==> src/rtl/mips_pkg.sv <==
`default_nettype none
// ---------------------------------------------------------------------------
// mips_pkg : shared access-size and arbiter-state types | rev 1.0
// ---------------------------------------------------------------------------
package mips_pkg;

  typedef enum logic [1:0] {
    BYTE = 2'd0,
    HALF = 2'd1,
    WORD = 2'd2
  } mem_size_t;

  typedef enum logic [1:0] {
    IDLE = 2'd0,
    BUS  = 2'd1,
    RESP = 2'd2
  } arb_state_t;

  // The unused size code is checked like a word so it can never reach the bus unaligned
  function automatic logic is_misaligned(input mem_size_t size, input logic [1:0] off);
    case (size)
      BYTE:    is_misaligned = 1'b0;
      HALF:    is_misaligned = off[0];
      default: is_misaligned = (off != 2'b00);
    endcase
  endfunction

endpackage
`default_nettype wire

==> src/rtl/mips_mem_align.sv <==
`default_nettype none
// ---------------------------------------------------------------------------
// mips_mem_align : byte-lane steering for stores and load extraction | rev 1.0
// ---------------------------------------------------------------------------
module mips_mem_align
  import mips_pkg::*;
(
  input  mem_size_t   size,
  input  logic        sign_ext,
  input  logic [1:0]  offset,
  input  logic [31:0] wdata,
  input  logic [31:0] rdata,
  output logic [3:0]  byteenable,
  output logic [31:0] wdata_lanes,
  output logic [31:0] load_data
);

  logic [31:0] shifted;

  always_comb begin
    shifted     = rdata >> {offset, 3'b000};
    byteenable  = 4'b1111;
    wdata_lanes = wdata;
    load_data   = shifted;
    case (size)
      BYTE: begin
        byteenable  = 4'b0001 << offset;
        wdata_lanes = {4{wdata[7:0]}};
        load_data   = {{24{sign_ext & shifted[7]}}, shifted[7:0]};
      end
      HALF: begin
        byteenable  = offset[1] ? 4'b1100 : 4'b0011;
        wdata_lanes = {2{wdata[15:0]}};
        load_data   = {{16{sign_ext & shifted[15]}}, shifted[15:0]};
      end
      default: begin
        byteenable  = 4'b1111;
        wdata_lanes = wdata;
        load_data   = shifted;
      end
    endcase
  end

endmodule
`default_nettype wire

==> src/rtl/mips_mem_arbiter.sv <==
`default_nettype none
// ---------------------------------------------------------------------------
// mips_mem_arbiter : fetch/data port arbiter onto one Avalon-MM master | rev 1.0
// ---------------------------------------------------------------------------
module mips_mem_arbiter
  import mips_pkg::*;
(
  input  logic        clk,
  input  logic        reset,
  input  logic        i_req,
  input  logic [31:0] i_addr,
  output logic        i_ack,
  output logic [31:0] i_rdata,
  input  logic        d_req,
  input  logic        d_we,
  input  logic [1:0]  d_size,
  input  logic        d_signed,
  input  logic [31:0] d_addr,
  input  logic [31:0] d_wdata,
  output logic        d_ack,
  output logic        d_err,
  output logic [31:0] d_rdata,
  output logic        busy,
  output logic [31:0] address,
  output logic        read,
  output logic        write,
  output logic [31:0] writedata,
  output logic [3:0]  byteenable,
  input  logic [31:0] readdata,
  input  logic        waitrequest
);

  arb_state_t  state_q, state_d;
  logic        own_data_q, own_data_d;
  logic        we_q, we_d;
  mem_size_t   size_q, size_d;
  logic        signed_q, signed_d;
  logic [1:0]  off_q, off_d;

  logic        i_ack_q, i_ack_d;
  logic [31:0] i_rdata_q, i_rdata_d;
  logic        d_ack_q, d_ack_d;
  logic        d_err_q, d_err_d;
  logic [31:0] d_rdata_q, d_rdata_d;
  logic        busy_q, busy_d;
  logic [31:0] address_q, address_d;
  logic        read_q, read_d;
  logic        write_q, write_d;
  logic [31:0] writedata_q, writedata_d;
  logic [3:0]  byteenable_q, byteenable_d;

  // In IDLE the aligner sees the live request; afterwards it sees the latched one
  mem_size_t   al_size;
  logic        al_signed;
  logic [1:0]  al_off;
  logic [3:0]  al_be;
  logic [31:0] al_wdata;
  logic [31:0] al_load;

  assign al_size   = (state_q == IDLE) ? mem_size_t'(d_size) : size_q;
  assign al_signed = (state_q == IDLE) ? d_signed : signed_q;
  assign al_off    = (state_q == IDLE) ? d_addr[1:0] : off_q;

  mips_mem_align u_align (
    .size        (al_size),
    .sign_ext    (al_signed),
    .offset      (al_off),
    .wdata       (d_wdata),
    .rdata       (readdata),
    .byteenable  (al_be),
    .wdata_lanes (al_wdata),
    .load_data   (al_load)
  );

  always_comb begin
    state_d      = state_q;
    own_data_d   = own_data_q;
    we_d         = we_q;
    size_d       = size_q;
    signed_d     = signed_q;
    off_d        = off_q;
    i_ack_d      = 1'b0;
    i_rdata_d    = i_rdata_q;
    d_ack_d      = 1'b0;
    d_err_d      = 1'b0;
    d_rdata_d    = d_rdata_q;
    address_d    = address_q;
    read_d       = read_q;
    write_d      = write_q;
    writedata_d  = writedata_q;
    byteenable_d = byteenable_q;

    case (state_q)
      IDLE: begin
        if (d_req) begin
          own_data_d = 1'b1;
          we_d       = d_we;
          size_d     = mem_size_t'(d_size);
          signed_d   = d_signed;
          off_d      = d_addr[1:0];
          if (is_misaligned(mem_size_t'(d_size), d_addr[1:0])) begin
            state_d   = RESP;
            d_ack_d   = 1'b1;
            d_err_d   = 1'b1;
            d_rdata_d = 32'h0;
          end else begin
            state_d      = BUS;
            address_d    = {d_addr[31:2], 2'b00};
            read_d       = ~d_we;
            write_d      = d_we;
            writedata_d  = al_wdata;
            byteenable_d = al_be;
          end
        end else if (i_req) begin
          own_data_d   = 1'b0;
          we_d         = 1'b0;
          size_d       = WORD;
          signed_d     = 1'b0;
          off_d        = i_addr[1:0];
          state_d      = BUS;
          address_d    = {i_addr[31:2], 2'b00};
          read_d       = 1'b1;
          write_d      = 1'b0;
          writedata_d  = 32'h0;
          byteenable_d = 4'b1111;
        end
      end
      BUS: begin
        if (!waitrequest) begin
          state_d = RESP;
          read_d  = 1'b0;
          write_d = 1'b0;
          if (own_data_q) begin
            d_ack_d   = 1'b1;
            d_rdata_d = we_q ? 32'h0 : al_load;
          end else begin
            i_ack_d   = 1'b1;
            i_rdata_d = readdata;
          end
        end
      end
      default: begin
        state_d = IDLE;
      end
    endcase

    busy_d = (state_d != IDLE);
  end

  always_ff @(posedge clk) begin
    if (reset) begin
      state_q      <= IDLE;
      own_data_q   <= 1'b0;
      we_q         <= 1'b0;
      size_q       <= BYTE;
      signed_q     <= 1'b0;
      off_q        <= 2'b00;
      i_ack_q      <= 1'b0;
      i_rdata_q    <= 32'h0;
      d_ack_q      <= 1'b0;
      d_err_q      <= 1'b0;
      d_rdata_q    <= 32'h0;
      busy_q       <= 1'b0;
      address_q    <= 32'h0;
      read_q       <= 1'b0;
      write_q      <= 1'b0;
      writedata_q  <= 32'h0;
      byteenable_q <= 4'b0000;
    end else begin
      state_q      <= state_d;
      own_data_q   <= own_data_d;
      we_q         <= we_d;
      size_q       <= size_d;
      signed_q     <= signed_d;
      off_q        <= off_d;
      i_ack_q      <= i_ack_d;
      i_rdata_q    <= i_rdata_d;
      d_ack_q      <= d_ack_d;
      d_err_q      <= d_err_d;
      d_rdata_q    <= d_rdata_d;
      busy_q       <= busy_d;
      address_q    <= address_d;
      read_q       <= read_d;
      write_q      <= write_d;
      writedata_q  <= writedata_d;
      byteenable_q <= byteenable_d;
    end
  end

  assign i_ack      = i_ack_q;
  assign i_rdata    = i_rdata_q;
  assign d_ack      = d_ack_q;
  assign d_err      = d_err_q;
  assign d_rdata    = d_rdata_q;
  assign busy       = busy_q;
  assign address    = address_q;
  assign read       = read_q;
  assign write      = write_q;
  assign writedata  = writedata_q;
  assign byteenable = byteenable_q;

endmodule
`default_nettype wire
==> config.mk <==
export PLATFORM = asap7
export DESIGN_NAME = mips_mem_arbiter
export DESIGN_NICKNAME = d
export VERILOG_FILES = /design/src/rtl/mips_pkg.sv /design/src/rtl/mips_mem_align.sv /design/src/rtl/mips_mem_arbiter.sv
export SDC_FILE = /design/constraint.sdc
export NUM_CORES = 1
export LEC_CHECK = 0
export ABC_AREA = 1
export BUFFER_PORTS_ARGS = -buffer_cell BUFx4_ASAP7_75t_R
export CORE_ASPECT_RATIO = 1.25
export CORE_MARGIN = 1.5
export CORE_UTILIZATION = 40
export CORNER = BC
export CTS_CLUSTER_DIAMETER = 50
export DETAILED_ROUTE_END_ITERATION = 8
export GPL_ROUTABILITY_DRIVEN = 0
export PLACE_DENSITY = 0.66
export SYNTH_ARGS = -nofsm -noshare
export SYNTH_HDL_FRONTEND = slang
export SYNTH_SLANG_ARGS = --single-unit
==> constraint.sdc <==
# times in ps, capacitances in fF
create_clock -name clk -period 220 [get_ports clk]
set_input_delay 44 -clock clk [delete_from_list [all_inputs] [get_ports clk]]
set_output_delay 44 -clock clk [all_outputs]
set_load 2 [all_outputs]
==> results.py, run 1 <==
metrics = {
    "final_layout": {
        "seqCellArea_um2": 42.3,
        "syn2layout_area_growth_pct": 32.6,
        "multiInputGateArea_um2": 60.4,
        "design_area_um2": 153,
        "n_fill_cell": 1549,
        "final_nets": 1387,
        "antennaDiodeCount": 0,
        "drive_gt1_share_pct": 48.1,
    },
    "grt": {
        "grt.overflow.total": 0,
        "grt_max_degree": 56,
        "grt_usage_pct": 9.70,
        "grt_pass1_vias": 8633,
        "grt_first_pass_wirelength_um": 4850,
    },
    "setup_path": {
        "r2r_slack_ps": 4,
        "startpoint_type": "flip-flop",
        "crit_arrival_ps": 264,
        "reg2regPathDepth": 10,
        "crit_path_end_kind": "flip-flop",
        "crit_type": "reg2reg",
        "critPathMaxFanout": 11,
        "worstPathRequired_ps": 268,
    },
    "power": {
        "ir_drop_uv": 7250,
        "powerDensity_nw_per_um2": 21100,
        "leakage_nw": 102,
    },
    "floorplan": {
        "num_io_pins": 275,
        "die_x_um": 18.2,
        "initial_core_util_pct": 40.8,
        "die_area_um2": 400,
        "core_um2": 283,
        "rows": 69,
        "fp.dieH_um": 22.0,
    },
    "clock_network": {
        "cts_buffers": 17,
        "clock-root-buffer": "BUFx4",
        "holdBufCountCts": 0,
        "cts_max_path_buffers": 2,
        "clk_latency_ps": 63,
        "cts_tree": "built",
        "clk_pin_slew_worst_paths_ps": 14,
        "cts.sinks": 145,
        "htree_levels": 4,
    },
    "sta": {
        "final.period_utilization_pct": 98.3,
        "finalHoldViolations": 0,
        "fin_crit_ps": 216,
        "slew_violations": 0,
        "worst_pin_slew_ps": 145,
        "holdWs_ps": 6.61,
        "grt_setup_unrepaired": "true",
        "setup_viol": 0,
        "clock_skew_ps": 4.00,
        "finalWorstSetupSlack_ps": 3.82,
        "relSlewSlack_pct": 54.7,
        "fmax_mhz": 4630,
    },
    "placement": {
        "dp_slack_ps": 6.28,
        "io_buffers": 272,
        "hpwl_um": 2560,
        "place_area_um2": 147,
    },
    "synthesis": {
        "synth.avg_cell_area_um2": 0.118,
        "synth_area_um2": 115,
        "ys_types": 25,
        "synth_cells": 975,
        "ys_seq_area_share_pct": 36.6,
        "ys_seq_elements": 145,
        "yosysWarnings": 1,
    },
    "routing": {
        "dr.pass1.iters": 4,
        "antenna_left": 0,
        "drc": 0,
        "route.vias.total": 9200,
        "vias_per_cell": 6.57,
        "wire_per_inst_um": 2.31,
        "wl_um": 3240,
        "initialDrtViolationCount": 136,
    },
    "run": {
        "max_cap_violations": 0,
    },
    "min_path": {
        "min_path_cells": 2,
        "min_path_type": "in2reg",
    },
    "run_status": {
        "status": "finished clean",
    },
}
## area by class of cell
cell class,count,area share (%)
multi-input combinational,597,39.5
sequential,145,27.7
timing repair buffer,324,22.0
inverter,163,4.76
clock buffer,25,3.12
tap,138,2.63
clock inverter,6,0.324
tie,2,0.0572
## critical path: stages (launching register included)
cell	delay, ps
DFFHQNx2	53
BUFx6f	20
AOI21x1	13
BUFx6f	19
OAI21x1	10
AOI21x1	14
OAI21x1	15
NAND2x2	16
BUFx6f	18
OAI21x1	9
AOI21x1	10
## power by group
group	switching, W	internal (W)
clock network	0.000413	0.000610
registers	0.0000384	0.00112
logic	0.000514	0.000534
## cells in the mapped netlist
| library cell | count | share of area [%] |
|---|---|---|
| AO22x1 | 5 | 0.57 |
| BUFx3 | 7 | 0.53 |
| AND3x1 | 21 | 1.6 |
| AO21x1 | 63 | 4.8 |
| AOI21x1 | 65 | 6.6 |
| NAND3x1 | 6 | 0.83 |
| AO32x1 | 8 | 0.81 |
| DFFHQNx1 | 145 | 37 |
| INVx2 | 7 | 0.35 |
| NAND2x1 | 97 | 7.4 |
| NAND2x2 | 4 | 0.51 |
| NOR2x1 | 29 | 2.2 |
| INVx1 | 156 | 5.9 |
| AOI211x1 | 3 | 0.45 |
| OA21x2 | 108 | 9.6 |
| BUFx2 | 55 | 3.5 |
| BUFx6f | 6 | 0.76 |
| OAI21x1 | 58 | 5.9 |
| AND2x2 | 86 | 6.5 |
| NOR2x2 | 2 | 0.25 |
| BUFx4f | 1 | 0.10 |
| OA211x2 | 39 | 3.9 |
| OAI22x1 | 1 | 0.13 |
| NOR3x1 | 2 | 0.28 |
| TIELOx1 | 1 | 0.038 |
## layer usage
layer	routed length, um	vias up	global-route usage, %
M2	1160	4798	20.1
M5	176	0	3.50
M3	1510	547	18.9
M4	390	162	5.05
M6	0	0	0
M7	0	-	0
M1	-	3693	-
## registers in the layout (all words and copies together) (netlist names), 2 cells and up
signal	flops
writedata	32
i_rdata	32
address	30
off_q	2
state_q	2
byteenable	4
d_rdata	32
size_q	2
## through the flow
step	instances	total power [W]	setup TNS (ps)	util [%]
3_3_place_gp	1367	0.00223	0	52.1
6_report	1400	0.00323	0	54.1
2_1_floorplan	976	0.00190	0	-
4_1_cts	1398	0.00324	0	53.9
3_5_place_dp	1367	0.00223	0	52.1
5_1_grt	1400	0.00332	-40.9	54.1
## cell families after synthesis
| logic type | Yosys count | synth area share, % |
|---|---|---|
| buffers and inverters | 232 | 11.1 |
| DFF | 145 | 36.6 |
| other | 1 | 0.0379 |
| AOI/OAI and AO/OA | 350 | 32.7 |
| and+or+nand+nor | 247 | 19.5 |
## final timing paths
path	start	to
setup / recovery	state_q[0]	d_rdata[17]
hold / removal	readdata[0]	i_rdata[0]
setup reg to reg	state_q[0]	d_rdata[17]
hold reg to reg	read	read
## cell usage in the layout, fill, tap and decap left out, drive strengths merged
master | netlist | final
AND2 | 86 | 86
AND3 | 21 | 21
AO21 | 63 | 63
AO22 | 5 | 5
AO32 | 8 | 8
AOI21 | 65 | 65
AOI211 | 3 | 3
BUF | 69 | 349
DFFHQN | 145 | 145
INV | 163 | 169
NAND2 | 101 | 101
NAND3 | 6 | 6
NOR2 | 31 | 31
NOR3 | 2 | 2
OA21 | 108 | 108
OA211 | 39 | 39
OAI21 | 58 | 58
OAI22 | 1 | 1
TIELO | 1 | 2
## timing repair
item / CTS / global route
resized for setup: 0 / 11
setup buffers: 0 / 2
setup endpoints to repair: 0 / 29
Power figures use the tool's default switching activity.
==> run 2: changes to the inputs <==
ABC_AREA = unset   (was 1)
CORE_MARGIN = 1.2   (was 1.5)
==> results.py, run 2 <==
metrics = {
    "sta": {
        "final.period_utilization_pct": 94.1,
        "finalWorstSetupSlack_ps": 12.9,
        "worst_pin_slew_ps": 109,
        "setup_viol": 0,
        "grt_setup_unrepaired": "false",
        "slew_violations": 0,
        "tns_ps": 0,
        "relSlewSlack_pct": 65.8,
        "fin_crit_ps": 207,
        "finalHoldViolations": 0,
        "fmax_mhz": 4830,
        "clock_skew_ps": 3.49,
    },
    "floorplan": {
        "fp.dieH_um": 21.4,
        "num_io_pins": 275,
        "initial_core_util_pct": 41.0,
        "core_um2": 282,
        "die_x_um": 17.6,
        "rows": 69,
        "die_area_um2": 376,
    },
    "synthesis": {
        "synth.top_cell.area_share_pct": 36.6,
        "synth_cells": 976,
        "ys_seq_elements": 145,
        "netlist_top_cells_count": "175 x AO21x1, 171 x INVx1, 145 x DFFHQNx1, 89 x OA211x2, 73 x AND2x2",
        "synth_area_um2": 115,
        "ys_top_cells_by_area": "DFFHQNx1 37%, AO21x1 13%, OA211x2 9.0%, INVx1 6.5%, AND2x2 5.5%",
        "synth_xor_xnor_area_share_pct": 0,
        "synth_simple_gate_area_share_pct": 15.2,
        "synth_fa_ha_area_share_pct": 0,
        "async_flop_share_pct": 0,
        "synth_flop_cell": "DFFHQNx1",
        "ys_seq_area_share_pct": 36.6,
        "synth.avg_cell_area_um2": 0.118,
        "yosysMostFrequentCell": "AO21x1",
        "synth_comb_area_leader": "compound AO/OA/AOI/OAI gates",
        "ys_types": 33,
        "yosysWarnings": 1,
        "synth_top_cell_by_area": "DFFHQNx1",
        "synth_compound_area_share_pct": 35.8,
    },
    "placement": {
        "io_buffers": 272,
        "hpwl_um": 2510,
        "place_area_um2": 146,
        "dp_slack_ps": -2.96,
    },
    "clock_network": {
        "clock-root-buffer": "BUFx4",
        "cts_resized": 0,
        "holdBufCountCts": 0,
        "clk_latency_ps": 63,
        "cts.sinks": 145,
        "cts_buffers": 17,
        "cts_tree": "built",
        "htree_levels": 4,
        "post-cts-setup-buffer-count": 0,
        "cts_max_path_buffers": 2,
        "clk_pin_slew_worst_paths_ps": 12,
    },
    "power": {
        "ir_drop_uv": 6730,
        "powerDensity_nw_per_um2": 21700,
        "leakage_nw": 103,
        "total_power_w": 0.00332,
    },
    "grt": {
        "grt_first_pass_wirelength_um": 4840,
        "grt_max_degree": 58,
        "grtUsagem2_pct": 21.0,
        "grt.overflow.total": 0,
        "busiest_layer": "M2",
        "gr-usage-m3_pct": 19.4,
        "grt_pass1_vias": 9112,
        "grt_use_m4_pct": 4.57,
        "grt_usage_pct": 10.2,
    },
    "routing": {
        "vias_per_cell": 7.06,
        "route.vias.total": 9847,
        "wl_um": 3190,
        "wire_per_inst_um": 2.28,
        "drc": 0,
        "initialDrtViolationCount": 247,
        "antenna_left": 0,
        "dr.pass1.iters": 4,
    },
    "setup_path": {
        "crit_arrival_ps": 267,
        "crit_type": "reg2reg",
        "startpoint_type": "flip-flop",
        "crit_path_end_kind": "flip-flop",
        "worstPathRequired_ps": 280,
        "critPathMaxFanout": 14,
    },
    "final_layout": {
        "final_nets": 1381,
        "design_area_um2": 153,
        "final_core_util_pct": 54.2,
        "syn2layout_area_growth_pct": 32.3,
        "antennaDiodeCount": 0,
        "final_common_cell": "BUFx4",
        "n_fill_cell": 1568,
        "final_cell_mix": "273 x BUFx4, 175 x AO21x1, 171 x INVx1",
        "drive_gt1_share_pct": 44.7,
    },
    "run": {
        "max_cap_violations": 0,
    },
    "min_path": {
        "min_path_type": "in2reg",
    },
    "run_status": {
        "status": "finished clean",
    },
}
==> run 2: final timing paths <==
check              from  slack, ps           to  depth (start not counted)
max          state_q[1]         13  d_rdata[26]                          8
min               reset          3   own_data_q                          2
max reg2reg  state_q[1]         13  d_rdata[26]                          8
min reg2reg  d_rdata[5]         43   d_rdata[5]                          2
==> run 2: kinds of logic (layout without fill, tap and decap cells) <==
logic type,Yosys count,in the layout
AO/OA/AOI/OAI,387,387
buffers and inverters,250,530
flip-flops,145,145
other,1,2
AND/OR/NAND/NOR,193,193
==> run 2: per-stage QoR <==
stage / hold WS (ps) / cells
2_1_floorplan: 41.6 / 977
3_3_place_gp: 43.1 / 1363
3_5_place_dp: 43.3 / 1363
4_1_cts: 0.0799 / 1395
5_1_grt: 0.311 / 1395
6_report: 3.06 / 1395
==> run 2: per-layer routing <==
layer,vias to the layer above,wire [um]
M2,5083,1110
M5,2,271
M3,699,1440
M4,210,359
M1,3853,-
M7,-,0
M6,0,0
==> run 2: layout make-up <==
class / instances / area [um2] / area share (%)
Clock buffer: 22 / 5.03 / 3.29
Clock inverter: 10 / 1.20 / 0.783
Inverter: 171 / 7.48 / 4.90
Multi-Input combinational cell: 580 / 58.9 / 38.5
Sequential cell: 145 / 42.3 / 27.7
Tap cell: 138 / 4.02 / 2.64
Tie cell: 2 / 0.0875 / 0.0573
Timing Repair Buffer: 327 / 33.7 / 22.1
==> run 2: where the power goes <==
group	switching [W]	leakage, nW	total [W]	internal, W
sequential	0.0000323	23.7	0.00115	0.00112
combinational	0.000485	74.0	0.00103	0.000541
clock	0.000455	5.67	0.00114	0.000685
total	0.000973	103	0.00332	0.00234
==> run 2: worst max-delay path, stage by stage (launching register included) <==
cell and delay [ps]:
DFFHQNx1 43, BUFx6f 20, INVx1 7, OR3x1 26, AOI22x1 26, BUFx6f 26, OAI22x1 11, AO21x1 17
OA211x2 21
